### src/rtl/prog_loader_pkg.sv
// Shared definitions for the boot program loader: FSM encoding, frame
// start byte and the instruction-memory word width.
package prog_loader_pkg;

  typedef enum logic [2:0] {
    IDLE   = 3'd0,
    LEN_LO = 3'd1,
    LEN_HI = 3'd2,
    DATA   = 3'd3,
    CSUM   = 3'd4,
    DONE   = 3'd5,
    ERR    = 3'd6
  } state_t;

  localparam logic [7:0] MAGIC_DEF = 8'hA5;
  localparam int         WORD_W    = 32;

endpackage

### src/rtl/prog_loader_if.sv
// Byte-stream receive handshake plus the instruction-memory write port.
interface prog_loader_if
  import prog_loader_pkg::*;
#(
  parameter int ADDR_W = 8
);
  logic [7:0]        rx_data;
  logic              rx_valid;
  logic              rx_ready;
  logic              imem_we;
  logic [ADDR_W-1:0] imem_addr;
  logic [WORD_W-1:0] imem_wdata;

  modport master (
    output rx_data, rx_valid,
    input  rx_ready, imem_we, imem_addr, imem_wdata
  );

  modport slave (
    input  rx_data, rx_valid,
    output rx_ready, imem_we, imem_addr, imem_wdata
  );
endinterface

### src/rtl/prog_loader_packer.sv
// Packs payload bytes little-endian into 32-bit words and keeps the
// running modulo-256 checksum of every payload byte.
module prog_loader_packer
  import prog_loader_pkg::*;
(
  input  logic              CLK,
  input  logic              RST,
  input  logic              clr,
  input  logic              byte_en,
  input  logic [7:0]        data,
  output logic              word_valid,
  output logic [WORD_W-1:0] word,
  output logic [7:0]        csum
);
  logic [1:0]  lane;
  logic [23:0] sh;

  // The 4th byte completes the word combinationally; the top registers it.
  assign word_valid = byte_en & (lane == 2'd3);
  assign word       = {data, sh};

  always_ff @(posedge CLK or posedge RST) begin
    if (RST) begin
      lane <= '0;
      sh   <= '0;
      csum <= '0;
    end else if (clr) begin
      lane <= '0;
      sh   <= '0;
      csum <= '0;
    end else if (byte_en) begin
      lane <= lane + 2'd1;
      csum <= csum + data;
      case (lane)
        2'd0:    sh[7:0]   <= data;
        2'd1:    sh[15:8]  <= data;
        2'd2:    sh[23:16] <= data;
        default: sh        <= sh;
      endcase
    end
  end
endmodule

### src/rtl/prog_loader.sv
// Frames magic/length/payload/checksum from the receiver, writes words into
// instruction memory and releases the core once the image verifies.
module prog_loader
  import prog_loader_pkg::*;
#(
  parameter int         ADDR_W = 8,
  parameter logic [7:0] MAGIC  = MAGIC_DEF
) (
  input  logic          CLK,
  input  logic          RST,
  prog_loader_if.slave  bus,
  input  logic          rearm,
  output logic          core_run,
  output logic          done,
  output logic          error
);
  localparam int DEPTH = 1 << ADDR_W;

  state_t            state, next;
  logic              accept, xfer;
  logic [7:0]        len_lo;
  logic [15:0]       len, len_in;
  logic [ADDR_W-1:0] idx;
  logic              last_word, pk_clr, pk_en, word_valid;
  logic [WORD_W-1:0] word;
  logic [7:0]        csum;

  assign accept       = state inside {IDLE, LEN_LO, LEN_HI, DATA, CSUM};
  assign bus.rx_ready = accept & ~RST;
  assign xfer         = bus.rx_valid & bus.rx_ready;
  assign len_in       = {bus.rx_data, len_lo};
  // Length capture also resets lanes, checksum and index for the new image.
  assign pk_clr       = (state == LEN_HI) & xfer;
  assign pk_en        = (state == DATA) & xfer;
  assign last_word    = (16'(idx) == len - 16'd1);

  assign done     = (state == DONE);
  assign core_run = (state == DONE);
  assign error    = (state == ERR);

  prog_loader_packer u_packer (
    .CLK        (CLK),
    .RST        (RST),
    .clr        (pk_clr),
    .byte_en    (pk_en),
    .data       (bus.rx_data),
    .word_valid (word_valid),
    .word       (word),
    .csum       (csum)
  );

  always_ff @(posedge CLK or posedge RST) begin
    if (RST) state <= IDLE;
    else     state <= next;
  end

  always_comb begin
    next = state;
    case (state)
      IDLE:   if (xfer && bus.rx_data == MAGIC) next = LEN_LO;
      LEN_LO: if (xfer) next = LEN_HI;
      LEN_HI: if (xfer) begin
        if (32'(len_in) > DEPTH) next = ERR;
        else if (len_in == 16'd0) next = CSUM;
        else next = DATA;
      end
      // The last word's write lands in the first CSUM cycle.
      DATA:   if (word_valid && last_word) next = CSUM;
      CSUM:   if (xfer) next = (bus.rx_data == csum) ? DONE : ERR;
      DONE:   if (rearm) next = IDLE;
      ERR:    if (rearm) next = IDLE;
      default: next = IDLE;
    endcase
  end

  always_ff @(posedge CLK or posedge RST) begin
    if (RST) begin
      len_lo         <= '0;
      len            <= '0;
      idx            <= '0;
      bus.imem_we    <= 1'b0;
      bus.imem_addr  <= '0;
      bus.imem_wdata <= '0;
    end else begin
      bus.imem_we <= word_valid;
      if (state == LEN_LO && xfer) len_lo <= bus.rx_data;
      if (pk_clr) begin
        len <= len_in;
        idx <= '0;
      end
      if (word_valid) begin
        bus.imem_addr  <= idx;
        bus.imem_wdata <= word;
        idx            <= idx + 1'b1;
      end
    end
  end
endmodule

### src/flat_wrapper.sv
// flat-port wrapper written by rule: the top's interface ports become plain ports
module prog_loader_flat import prog_loader_pkg::*;
#(
  parameter int         ADDR_W = 8,
  parameter logic [7:0] MAGIC  = MAGIC_DEF
)
  (CLK, RST, rearm, core_run, done, error, bus_rx_data, bus_rx_valid, bus_rx_ready, bus_imem_we, bus_imem_addr, bus_imem_wdata);
  prog_loader_if #(.ADDR_W(ADDR_W)) bus_i ();
  input  logic CLK;
  input  logic RST;
  input  logic rearm;
  output logic core_run;
  output logic done;
  output logic error;
  input wire logic [$bits(bus_i.rx_data)-1:0] bus_rx_data;
  input wire logic [$bits(bus_i.rx_valid)-1:0] bus_rx_valid;
  output wire logic [$bits(bus_i.rx_ready)-1:0] bus_rx_ready;
  output wire logic [$bits(bus_i.imem_we)-1:0] bus_imem_we;
  output wire logic [$bits(bus_i.imem_addr)-1:0] bus_imem_addr;
  output wire logic [$bits(bus_i.imem_wdata)-1:0] bus_imem_wdata;
  assign bus_i.rx_data = bus_rx_data;
  assign bus_i.rx_valid = bus_rx_valid;
  assign bus_rx_ready = bus_i.rx_ready;
  assign bus_imem_we = bus_i.imem_we;
  assign bus_imem_addr = bus_i.imem_addr;
  assign bus_imem_wdata = bus_i.imem_wdata;
  prog_loader #(.ADDR_W(ADDR_W), .MAGIC(MAGIC)) u_core (.CLK(CLK), .RST(RST), .bus(bus_i), .rearm(rearm), .core_run(core_run), .done(done), .error(error));
endmodule
### config.mk
export PLATFORM = asap7
export DESIGN_NAME = prog_loader_flat
export DESIGN_NICKNAME = d
export VERILOG_FILES = /design/src/rtl/prog_loader_pkg.sv /design/src/rtl/prog_loader_if.sv /design/src/rtl/prog_loader_packer.sv /design/src/rtl/prog_loader.sv /design/src/flat_wrapper.sv
export SDC_FILE = /design/constraint.sdc
export NUM_CORES = 1
export LEC_CHECK = 0
export ABC_AREA = 0
export BUFFER_PORTS_ARGS = -buffer_cell BUFx2_ASAP7_75t_R
export CORE_ASPECT_RATIO = 1.75
export CORE_MARGIN = 1.2
export CORE_UTILIZATION = 60
export CORNER = BC
export CTS_BUF_LIST = BUFx16f_ASAP7_75t_R
export DETAILED_ROUTE_END_ITERATION = 6
export GPL_TIMING_DRIVEN = 0
export PLACE_DENSITY = 0.82
export SLEW_MARGIN = 30
export SYNTH_ARGS = -nofsm -noshare
export SYNTH_HDL_FRONTEND = slang
export SYNTH_SLANG_ARGS = --single-unit
### constraint.sdc
# times in ps, capacitances in fF
create_clock -name CLK -period 472 [get_ports CLK]
set_input_delay 94.4 -clock CLK [delete_from_list [all_inputs] [get_ports CLK]]
set_output_delay 94.4 -clock CLK [all_outputs]
set_load 0.5 [all_outputs]
Yosys cells after proc, flatten, opt, wreduce, memory -nomap -nowiden. Cells that the tools add are included.

Add/subtract/negate cells: 4. $lt $le $gt $ge: 1. Equal/unequal tests: 18. Muxes and demuxes: 21. Bitwise gates (word level): 6. Reductions and logical operators: 17.

Operator list (count): 8-bit two-way mux (7); 24-bit two-way mux (2); 3-bit two-way mux (8); 3-bit case mux with 6 select lines (1); 8-bit by 16-bit == test with 1-bit output (1); 16-bit by 9-bit greater-than comparator with 1-bit output, second input constant (1); 16-bit zero test (1); 16-bit by 1-bit subtractor with 16-bit output, second input constant (1); 2-bit nonzero test (5); 3-bit == test, second input constant (3); 8-bit by 1-bit adder with 8-bit output, second input constant (1); 8-bit adder (1); 8-bit == test (1); 8-bit == test, second input constant (1); 2-bit by 1-bit inequality test with 1-bit output, second input constant (4); 3-bit by 2-bit == test with 1-bit output, second input constant (2); 2-bit two-way mux (3); 2-bit AND reduction (3); 6-bit AND reduction (1); 1-bit bitwise AND (5); 5-bit nonzero test (1); 2-bit == test, second input constant (2); 2-bit inequality test, second input constant (2); 3-bit by 1-bit == test with 1-bit output, second input constant (1); 7 further kinds (9).

Bits in registers: 110. Bits of input ports: 12. Output and inout port bits: 45.

Longest topological paths before layout. Gate-level depths: netlist of the first run.

Depth in word-level cells: 9. Mapped depth: 14. Mapped depth without buffers: 13.

Modules after synthesis. Synthesis of the first run repeated with hierarchy kept, for this count alone.

Cells, all modules: 644. Area total of the unflattened synthesis: 88.705 um2.

By module, submodules not included: prog_loader (times used 1, cells an instance 436, area an instance 60.536 um2, seq. area each 28.810 um2); prog_loader_packer (times used 1, cells an instance 208, area an instance 28.169 um2, seq. area each 12.889 um2).

Worst setup path after synthesis of the first run. OpenSTA, ideal clock, no wires.

Kind: input to register. Start: input RST. End: register u_core.u_packer.sh[10]. Arrival time: 358.6 ps. Required time: 457.3 ps. Setup slack: 98.6 ps. Cell stages on the path: 7. Buffers on the path: 2. Cell sequence: INVx2 > AND4x1 > AND2x2 > AO21x1 > BUFx3 > BUFx3 > AO21x1.

Word-level cells in the longest chain between the ends: 6.

RTL lines: start: declaration (line flat_wrapper.sv:10) `input logic RST;`; 1-bit inverter * (line prog_loader.sv:29) `assign bus.rx_ready = accept & ~RST;`; 1-bit bitwise AND * (line prog_loader.sv:29); 1-bit bitwise AND * (line prog_loader.sv:30) `assign xfer = bus.rx_valid & bus.rx_ready;`; 1-bit bitwise AND, on equally long branches (line prog_loader.sv:33, prog_loader.sv:34); 2-bit nonzero test (no source line); 2-bit AND reduction (no source line); end signal: assignment (line prog_loader_packer.sv:36) `2'd1: sh[15:8] <= data;`; end signal: assignment (line prog_loader_packer.sv:38) `default: sh <= sh;`; end: declaration (line prog_loader_packer.sv:16) `logic [23:0] sh;`.

Mark *: on every way between the ends. The rest lies on a longest branch, timed or not. A chain may end at the register's enable or synchronous reset.

Final worst setup path of the first run.
Start: input bus_rx_data[0]. End: register u_core.u_packer.csum[7].

Word-level cells in the longest chain between the ends: 3.

RTL lines: start: declaration (line flat_wrapper.sv:15) `input wire logic [$bits(bus_i.rx_data)-1:0] bus_rx_data;`; 8-bit adder (line prog_loader_packer.sv:33) `csum <= csum + data;`; 8-bit two-way mux (line prog_loader_packer.sv:31) `end else if (byte_en) begin`; 8-bit two-way mux (line prog_loader_packer.sv:27) `end else if (clr) begin`; end signal: assignment (line prog_loader_packer.sv:33); end: declaration (line prog_loader_packer.sv:13) `output logic [7:0] csum`.

No other way between the ends. The select of a mux whose other input is x is not followed.

==> impl_metrics.csv, run 1 <==
group,metric,value,unit
sta,rsz0062_at_grt,"no",
synth,syn_avg_cell_area,0.149,um^2
drt,ant_nets,0,
sta,worst_pin_slew,95.8,ps
drt,routed_wl,1.66,mm
cells_and_area,final_util,0.731,
placement,place.gp.congestion,0.568,
sta,relSlewSlack,0.701,
synth,ys_seq_area_frac,0.485,
worst_setup_path,required,494,ps
clock_tree,cts_buffers,9,
pwr,total_power,1.63,mW
synth,synth_cell_types,37,
pwr,vdd.ir_drop.worst,5.04,mV
synth,yosys.area.top_type,"DFFASRHQNx1",
worst_setup_path,critPathArrivalTime,356,ps
placement,place_ws,102,ps
hold_path,worst_hold_path_type,"flip-flop to flip-flop",
pwr,pwr-share-clk,0.204,
sta,hold_violations,0,
global_route,grt_pass1_wl,2.66,mm
cells_and_area,n_antenna_cell,0,
worst_setup_path,worstRegToRegCells,12,
clock_tree,postCtsHoldBufs,0,
clock_tree,cts_max_level,3,
pwr,netSwitchingPower,0.561,mW
sta,skew,5.00,ps
synth,yosys_warnings,1,
clock_tree,cts-root-buf,"BUFx16f",
worst_setup_path,path_max_fanout,9,
drt,drt_pre_antenna_iters,4,
drt,avgRoutedWirePerCell,1.90,um
synth,synth_top_area_frac,0.485,
drt,via_per_inst,6.59,
sta,fin_tns_setup,0,ps
worst_setup_path,reg2reg_slack,177,ps
synth,synth_cells,579,
hold_path,min-delay-start,"u_core.bus.imem_addr[1]",
global_route,grt_usage,0.0965,
cells_and_area,area_growth,19.2,%
worst_setup_path,start_kind,"input port",
synth,synth-seq-cells,110,
synth,syn_area,86.0,um^2
pwr,seq_power_share,0.397,
outcome,outcome,"complete, no violations",
worst_setup_path,worstReg2RegStart,"u_core.u_packer.csum[0]",
clock_tree,postCtsSetupBuffers,0,
global_route,grt_overflow_total,0,
clock_tree,clk_pin_slew,12,ps
placement,dp_hpwl,1.25,mm
worst_setup_path,crit_type,"input port to flip-flop",
worst_setup_path,end_kind,"flip-flop",
global_route,grt_start_max_net_pins,43,
clock_tree,cts.sinks,110,
sta,hold-worst-slack,41.1,ps
clock_tree,cts_tree,"done",
sta,timing.final.crit_period,334,ps
synth,synthTopCellsByArea,"DFFASRHQNx1 (48%), OA21x2 (8.8%), NAND2x1 (8.0%)",
pwr,powerDensity,15900,nW/um^2
worst_setup_path,reg2reg_to,"u_core.u_packer.csum[7]",
drt,drt-initial-drc-count,101,
sta,drv_slew,0,
sta,final.setup.worst_slack,138,ps
cells_and_area,drive_gt1_frac,0.332,
floorplanning,core,140,um^2
sta,setup_violations,0,
clock_tree,cts_max_path_buffers,2,
pwr,p_int,1.07,mW
sta,fmax,2.99,GHz
pwr,switching_share,0.344,
run,maxCapViolCount,0,
hold_path,min_to,"u_core.bus.imem_addr[1]",
clock_tree,cts_resized,0,
floorplanning,rows,58,
placement,io_buffer_count,51,
floorplanning,initial_core_util,0.613,
floorplanning,fp.dieArea,209,um^2
floorplanning,io_pins,57,
floorplanning,die_w,11.5,um
clock_tree,clock_latency,40,ps
drt,drcViolationCount,0,
drt,vias,5752,
pwr,power_frac_comb,0.399,
global_route,grt_pass1_vias,5450,
hold_path,whs_path_depth,1,
sta,fin_crit_sh,0.709,
cells_and_area,num-nets-final,768,
pwr,p_leak,53.6,nW
floorplanning,die_height,18.2,um
-- cell usage after synthesis --
library cell    n
INVx2           3
AOI21x1        14
OR3x1           8
AO221x1         1
XOR2x2         13
AO21x2          2
NOR3x1          2
DFFASRHQNx1   110
AND2x2         18
OR2x2           6
BUFx2          18
AO211x2         1
AND3x1         21
AND4x1          9
BUFx8           2
OR2x4           1
NOR2x1         15
MAJx2           3
BUFx4f          2
OA21x2         74
FAx1            4
OAI22x1         5
BUFx6f          9
NAND3x1         4
XNOR2x2         9
OR5x1           2
AOI211x1        3
NAND2x1        79
AO21x1         31
OA211x2        13
TIEHIx1         1
OAI21x1         9
OR4x1           8
BUFx3           8
AO22x1          1
AO32x1          1
INVx1          69
-- final cells by class --
cell class                 count  area [um^2]
sequential                   110         41.7
inverter                      72         3.21
buffer                        39         3.91
tap                          116         3.38
clock inverter                 7         1.11
timing repair buffer          53         4.36
clock buffer                   9         2.89
tie                          110         4.81
fill                         724         37.8
multi-input combinational    357         37.2
-- cell usage in the layout, fill, tap and decap left out, types with 4 or more instances in the layout --
| cell type | netlist | layout |
|---|---|---|
| AND2x2 | 18 | 18 |
| OA211x2 | 13 | 13 |
| BUFx3 | 8 | 8 |
| NAND3x1 | 4 | 4 |
| TIEHIx1 | 1 | 110 |
| AO21x1 | 31 | 31 |
| NOR2x1 | 15 | 15 |
| INVx1 | 69 | 69 |
| FAx1 | 4 | 4 |
| XNOR2x2 | 9 | 9 |
| OR4x1 | 8 | 8 |
| OAI21x1 | 9 | 9 |
| OA21x2 | 74 | 74 |
| NAND2x1 | 79 | 79 |
| BUFx6f | 9 | 9 |
| AOI21x1 | 14 | 14 |
| BUFx2 | 18 | 69 |
| AND4x1 | 9 | 9 |
| AND3x1 | 21 | 21 |
| OR3x1 | 8 | 8 |
| DFFASRHQNx1 | 110 | 110 |
| XOR2x2 | 13 | 13 |
| OAI22x1 | 5 | 5 |
| BUFx16f | 0 | 11 |
| OR2x2 | 6 | 6 |
-- power by group through the flow --
stage | Sequential, mW | Combinational [mW] | Clock (mW)
5_1_grt | 0.656 | 0.675 | 0.343
2_1_floorplan | 0.640 | 0.544 | 0
3_3_place_gp | 0.652 | 0.631 | 0
6_report | 0.647 | 0.650 | 0.332
3_5_place_dp | 0.654 | 0.644 | 0
4_1_cts | 0.647 | 0.648 | 0.334
-- metal layers --
metal / vias to the layer above / track usage / wire length, um
M1: 2116 / - / -
M3: 343 / 0.230 / 961
M7: - / 0 / 0
M6: 0 / 0 / 0
M2: 3231 / 0.186 / 518
M5: 0 / 0.0332 / 68
M4: 62 / 0.0160 / 112
-- worst max path at each step --
stage / from / end / depth (start not counted)
global route: bus_rx_data[0] / u_core.u_packer.csum[7] / 14
CTS: bus_rx_data[0] / u_core.u_packer.csum[7] / 14
finish: bus_rx_data[0] / u_core.u_packer.csum[7] / 14
floorplan: RST / u_core.u_packer.sh[10] / 7
global placement: RST / u_core.u_packer.sh[12] / 8
detailed placement: bus_rx_data[0] / u_core.u_packer.csum[7] / 14
-- registers in the layout, indices dropped and copies added (netlist names), 2 cells and up --
name                   flops
u_core.bus.imem_addr       8
u_core.idx                 8
u_core.u_packer.lane       2
u_core.len                16
u_core.len_lo              8
u_core.u_packer.csum       8
u_core.u_packer.sh        24
u_core.bus.imem_wdata     32
u_core.state               3
-- worst max-delay path: stages --
cell and delay, ps:
BUFx8 18, INVx1 21, OR2x2 25, MAJx2 18, OA21x2 16, AOI21x1 9, FAx1 18, INVx1 12
FAx1 29, MAJx2 24, MAJx2 18, XNOR2x2 22, AND3x1 18, AO21x1 12
-- through the flow --
step           instance area (um^2)  std cells
2_1_floorplan                  90.8        688
3_3_place_gp                   97.9        855
3_5_place_dp                   98.6        857
4_1_cts                         103        873
5_1_grt                         103        873
6_report                        103        873
-- cells by family (layout without fill, tap and decap cells) --
group	Yosys count	count (layout)	synth area share
flops	110	110	0.485
simple gates	173	173	0.185
fa+ha+maj	7	7	0.0141
compound gates	155	155	0.192
xor+xnor	22	22	0.0410
other cells	1	110	0.000508
buf+inv	111	180	0.0825
(Power assumes the default switching activity.)
==> run 2: changes to the inputs <==
- ABC_AREA: 0 -> 1
- CORE_UTILIZATION: 60 -> 54
- PLACE_DENSITY: 0.82 -> 0.78
- clock period: 472 -> 280 ps (I/O delays scaled with it)
==> run 2 against run 1 <==
  * Non-clock buffer count is 15 lower
  * First-iteration DRC count is 76% higher
  * Sequential power is 47% higher
  * Clock power is 68% higher
  * Clock-buffer cell count stayed put
  * Critical path type is now flip-flop to flip-flop
  * Largest cell class unchanged
  * Highest routed layer unchanged
==> impl_metrics.csv, run 2 <==
group,metric,value,unit
synth,yosys_warnings,1,
cells_and_area,fin_cells,921,
pwr,p_int,1.55,mW
pwr,pwr-share-clk,0.223,
synth,synth-seq-cells,110,
pwr,powerDensity,23900,nW/um^2
pwr,total_power,2.50,mW
pwr,seq_power_share,0.380,
worst_setup_path,required,306,ps
global_route,grt_pass1_wl,2.70,mm
drt,vias,5758,
sta,worst_pin_slew,144,ps
synth,synthTopCellsByArea,"DFFASRHQNx1 (47%), NOR2x1 (10%), AO21x1 (8.5%)",
drt,ant_nets,0,
worst_setup_path,end_kind,"flip-flop",
worst_setup_path,cpPeakStageDelay,61,ps
placement,io_buffer_count,56,
synth,ys_seq_area_frac,0.473,
worst_setup_path,worstRegToRegCells,11,
cells_and_area,drive_gt1_frac,0.202,
placement,dp_hpwl,1.31,mm
clock_tree,clock_latency,40,ps
drt,routed_wl,1.65,mm
global_route,grt_overflow_total,0,
sta,hold_violations,0,
sta,fmax,3.88,GHz
worst_setup_path,critical_path.slowest_cell,"DFFASRHQNx1",
pwr,p_leak,51.3,nW
floorplanning,die_height,19.3,um
worst_setup_path,critPathBufInv,1,
drt,drt-initial-drc-count,178,
drt,drcViolationCount,0,
floorplanning,die_w,12.1,um
hold_path,worst_hold_path_type,"input port to asynchronous set/reset pin",
worst_setup_path,crit_type,"flip-flop to flip-flop",
worst_setup_path,critPathArrivalTime,284,ps
run,maxCapViolCount,0,
worst_setup_path,cpMostUsedCell,"NOR2x1",
synth,ys_top_cells_by_count,"DFFASRHQNx1 (110), NOR2x1 (105), INVx1 (99)",
floorplanning,initial_core_util,0.548,
floorplanning,core,161,um^2
drt,via_per_inst,6.25,
worst_setup_path,reg2reg_slack,22,ps
clock_tree,clk_pin_slew,12,ps
floorplanning,io_pins,57,
synth,syn_avg_cell_area,0.143,um^2
worst_setup_path,crit_chain,"NOR2x1 -> AND2x2 -> INVx1 -> NOR2x1 -> NAND2x1 -> NOR2x1 -> NAND2x1 -> NOR2x1 -> AOI21x1 -> OAI21x1 -> NAND2x1",
cells_and_area,n_antenna_cell,0,
cells_and_area,layout_common_cells,"DFFASRHQNx1 (110), TIEHIx1 (110), NOR2x1 (105), INVx1 (99), AO21x1 (86)",
placement,place_inst,905,
clock_tree,cts.sinks,110,
clock_tree,cts_max_path_buffers,2,
pwr,switching_share,0.381,
drt,drt_pre_antenna_iters,4,
sta,rsz0062_at_grt,"no",
synth,synth.most_common_cell,"DFFASRHQNx1",
worst_setup_path,reg2reg_to,"u_core.state[1]",
floorplanning,rows,62,
drt,avgRoutedWirePerCell,1.79,um
sta,setup_violations,0,
worst_setup_path,crit_family,"simple AND/OR/NAND/NOR gates",
synth,syn_area,88.1,um^2
worst_setup_path,start_kind,"flip-flop",
global_route,grt_start_max_net_pins,112,
clock_tree,cts_tree,"done",
synth,synth_cells,616,
pwr,vdd.ir_drop.worst,8.40,mV
clock_tree,cts_buffers,9,
outcome,outcome,"complete, no violations",
placement,place.gp.congestion,0.565,
sta,final.setup.worst_slack,22.4,ps
sta,timing.final.crit_period,258,ps
clock_tree,cts_max_level,3,
worst_setup_path,worstReg2RegStart,"u_core.state[1]",
worst_setup_path,path_max_fanout,6,
synth,synthFlopType,"DFFASRHQNx1",
sta,drv_slew,0,
cells_and_area,largest_register,"u_core.bus.imem_wdata",
synth,yosys.area.top_type,"DFFASRHQNx1",
global_route,grt_pass1_vias,5743,
cells_and_area,area_growth,19.0,%
sta,relSlewSlack,0.551,
pwr,netSwitchingPower,0.954,mW
sta,skew,4.69,ps
sta,fin_crit_sh,0.920,
cells_and_area,top_regs,"u_core.bus.imem_wdata x32, u_core.u_packer.sh x24, u_core.len x16",
cells_and_area,nFillCells,875,
synth,synth_cell_types,36,
floorplanning,fp.dieArea,233,um^2
clock_tree,cts-root-buf,"BUFx16f",
cells_and_area,largest_reg_flops,32,
placement,place_ws,-49.2,ps
sta,hold-worst-slack,29.7,ps
cells_and_area,num-nets-final,808,
synth,synth_top_area_frac,0.473,
global_route,grt_usage,0.0886,
pwr,power_frac_comb,0.397,
synth,synthArstFlopShare,1.00,
run 2: changes by cell type after synthesis, moves of 13 or more:
cell,change
NOR2x1,+90
OA21x2,-62
AO21x1,+55
NAND2x1,-41
INVx1,+30
XOR2x2,+13
run 2: power by group through the flow:
| stage | sequential, mW | combinational, mW | clock (mW) |
|---|---|---|---|
| 5_1_grt | 0.964 | 1.04 | 0.578 |
| 6_report | 0.950 | 0.992 | 0.559 |
| 4_1_cts | 0.952 | 0.994 | 0.560 |
| 3_3_place_gp | 0.957 | 0.974 | 0 |
| 3_5_place_dp | 0.962 | 0.988 | 0 |
| 2_1_floorplan | 0.938 | 0.875 | 0 |
run 2: timing repair:
item,in CTS,in global routing
pin swaps,0,0
hold buffers,0,0
setup endpoints to repair,14,4
resized for setup,2,2
setup buffers,0,0
run 2: metrics by stage:
step                area, um^2  setup TNS, ps  utilization
floorplan                 93.2              0            -
global placement           101           -853        0.627
detailed placement         101          -1105        0.627
CTS                        105              0        0.652
global route               105              0        0.652
finish                     105              0        0.652
run 2: layer usage:
metal / share of wire / up-vias / GRT usage / wire length (um)
M2: 0.32 / 3218 / 0.168 / 527
M7: 0 / - / 0 / 0
M5: 0.030 / 0 / 0.0221 / 49
M4: 0.064 / 54 / 0.0169 / 105
M1: - / 2196 / - / -
M3: 0.59 / 290 / 0.217 / 967
M6: 0 / 0 / 0 / 0
run 2: worst max path at each step:
stage,start,to,slack (ps),depth (start not counted)
global route,RST,u_core.u_packer.sh[18],0.8,11
floorplan,RST,u_core.u_packer.sh[19],0.5,10
CTS,RST,u_core.u_packer.sh[19],9,11
detailed placement,RST,u_core.u_packer.sh[18],-49,11
finish,u_core.state[1],u_core.state[1],22,11
global placement,RST,u_core.u_packer.sh[18],-44,11
run 2: cells by family after synthesis:
kind of cell / share of synthesized area
compound gates: 0.173
xor+xnor: 0.0564
fa+ha+maj: 0.00926
buf+inv: 0.0739
flops: 0.473
other cells: 0.000496
simple gates: 0.214
run 2: area by class of cell:
class	count	area [um^2]	area share
flip-flops and latches	110	41.7	0.398
multi-input cells	382	39.9	0.380
inverters	102	4.86	0.0463
tie cells	110	4.81	0.0459
repair buffers	56	4.08	0.0389
well taps	124	3.62	0.0345
clock buffers	9	2.89	0.0275
plain buffers	21	1.94	0.0185
clock inverters	7	1.09	0.0104
run 2: worst reg2reg max path: cells and delay by family, from the launching register on:
kind,cells,stage delay (ps)
AND/OR/NAND/NOR,8,143
flip-flops,1,61
AO/OA/AOI/OAI,2,25
buffers and inverters,1,16
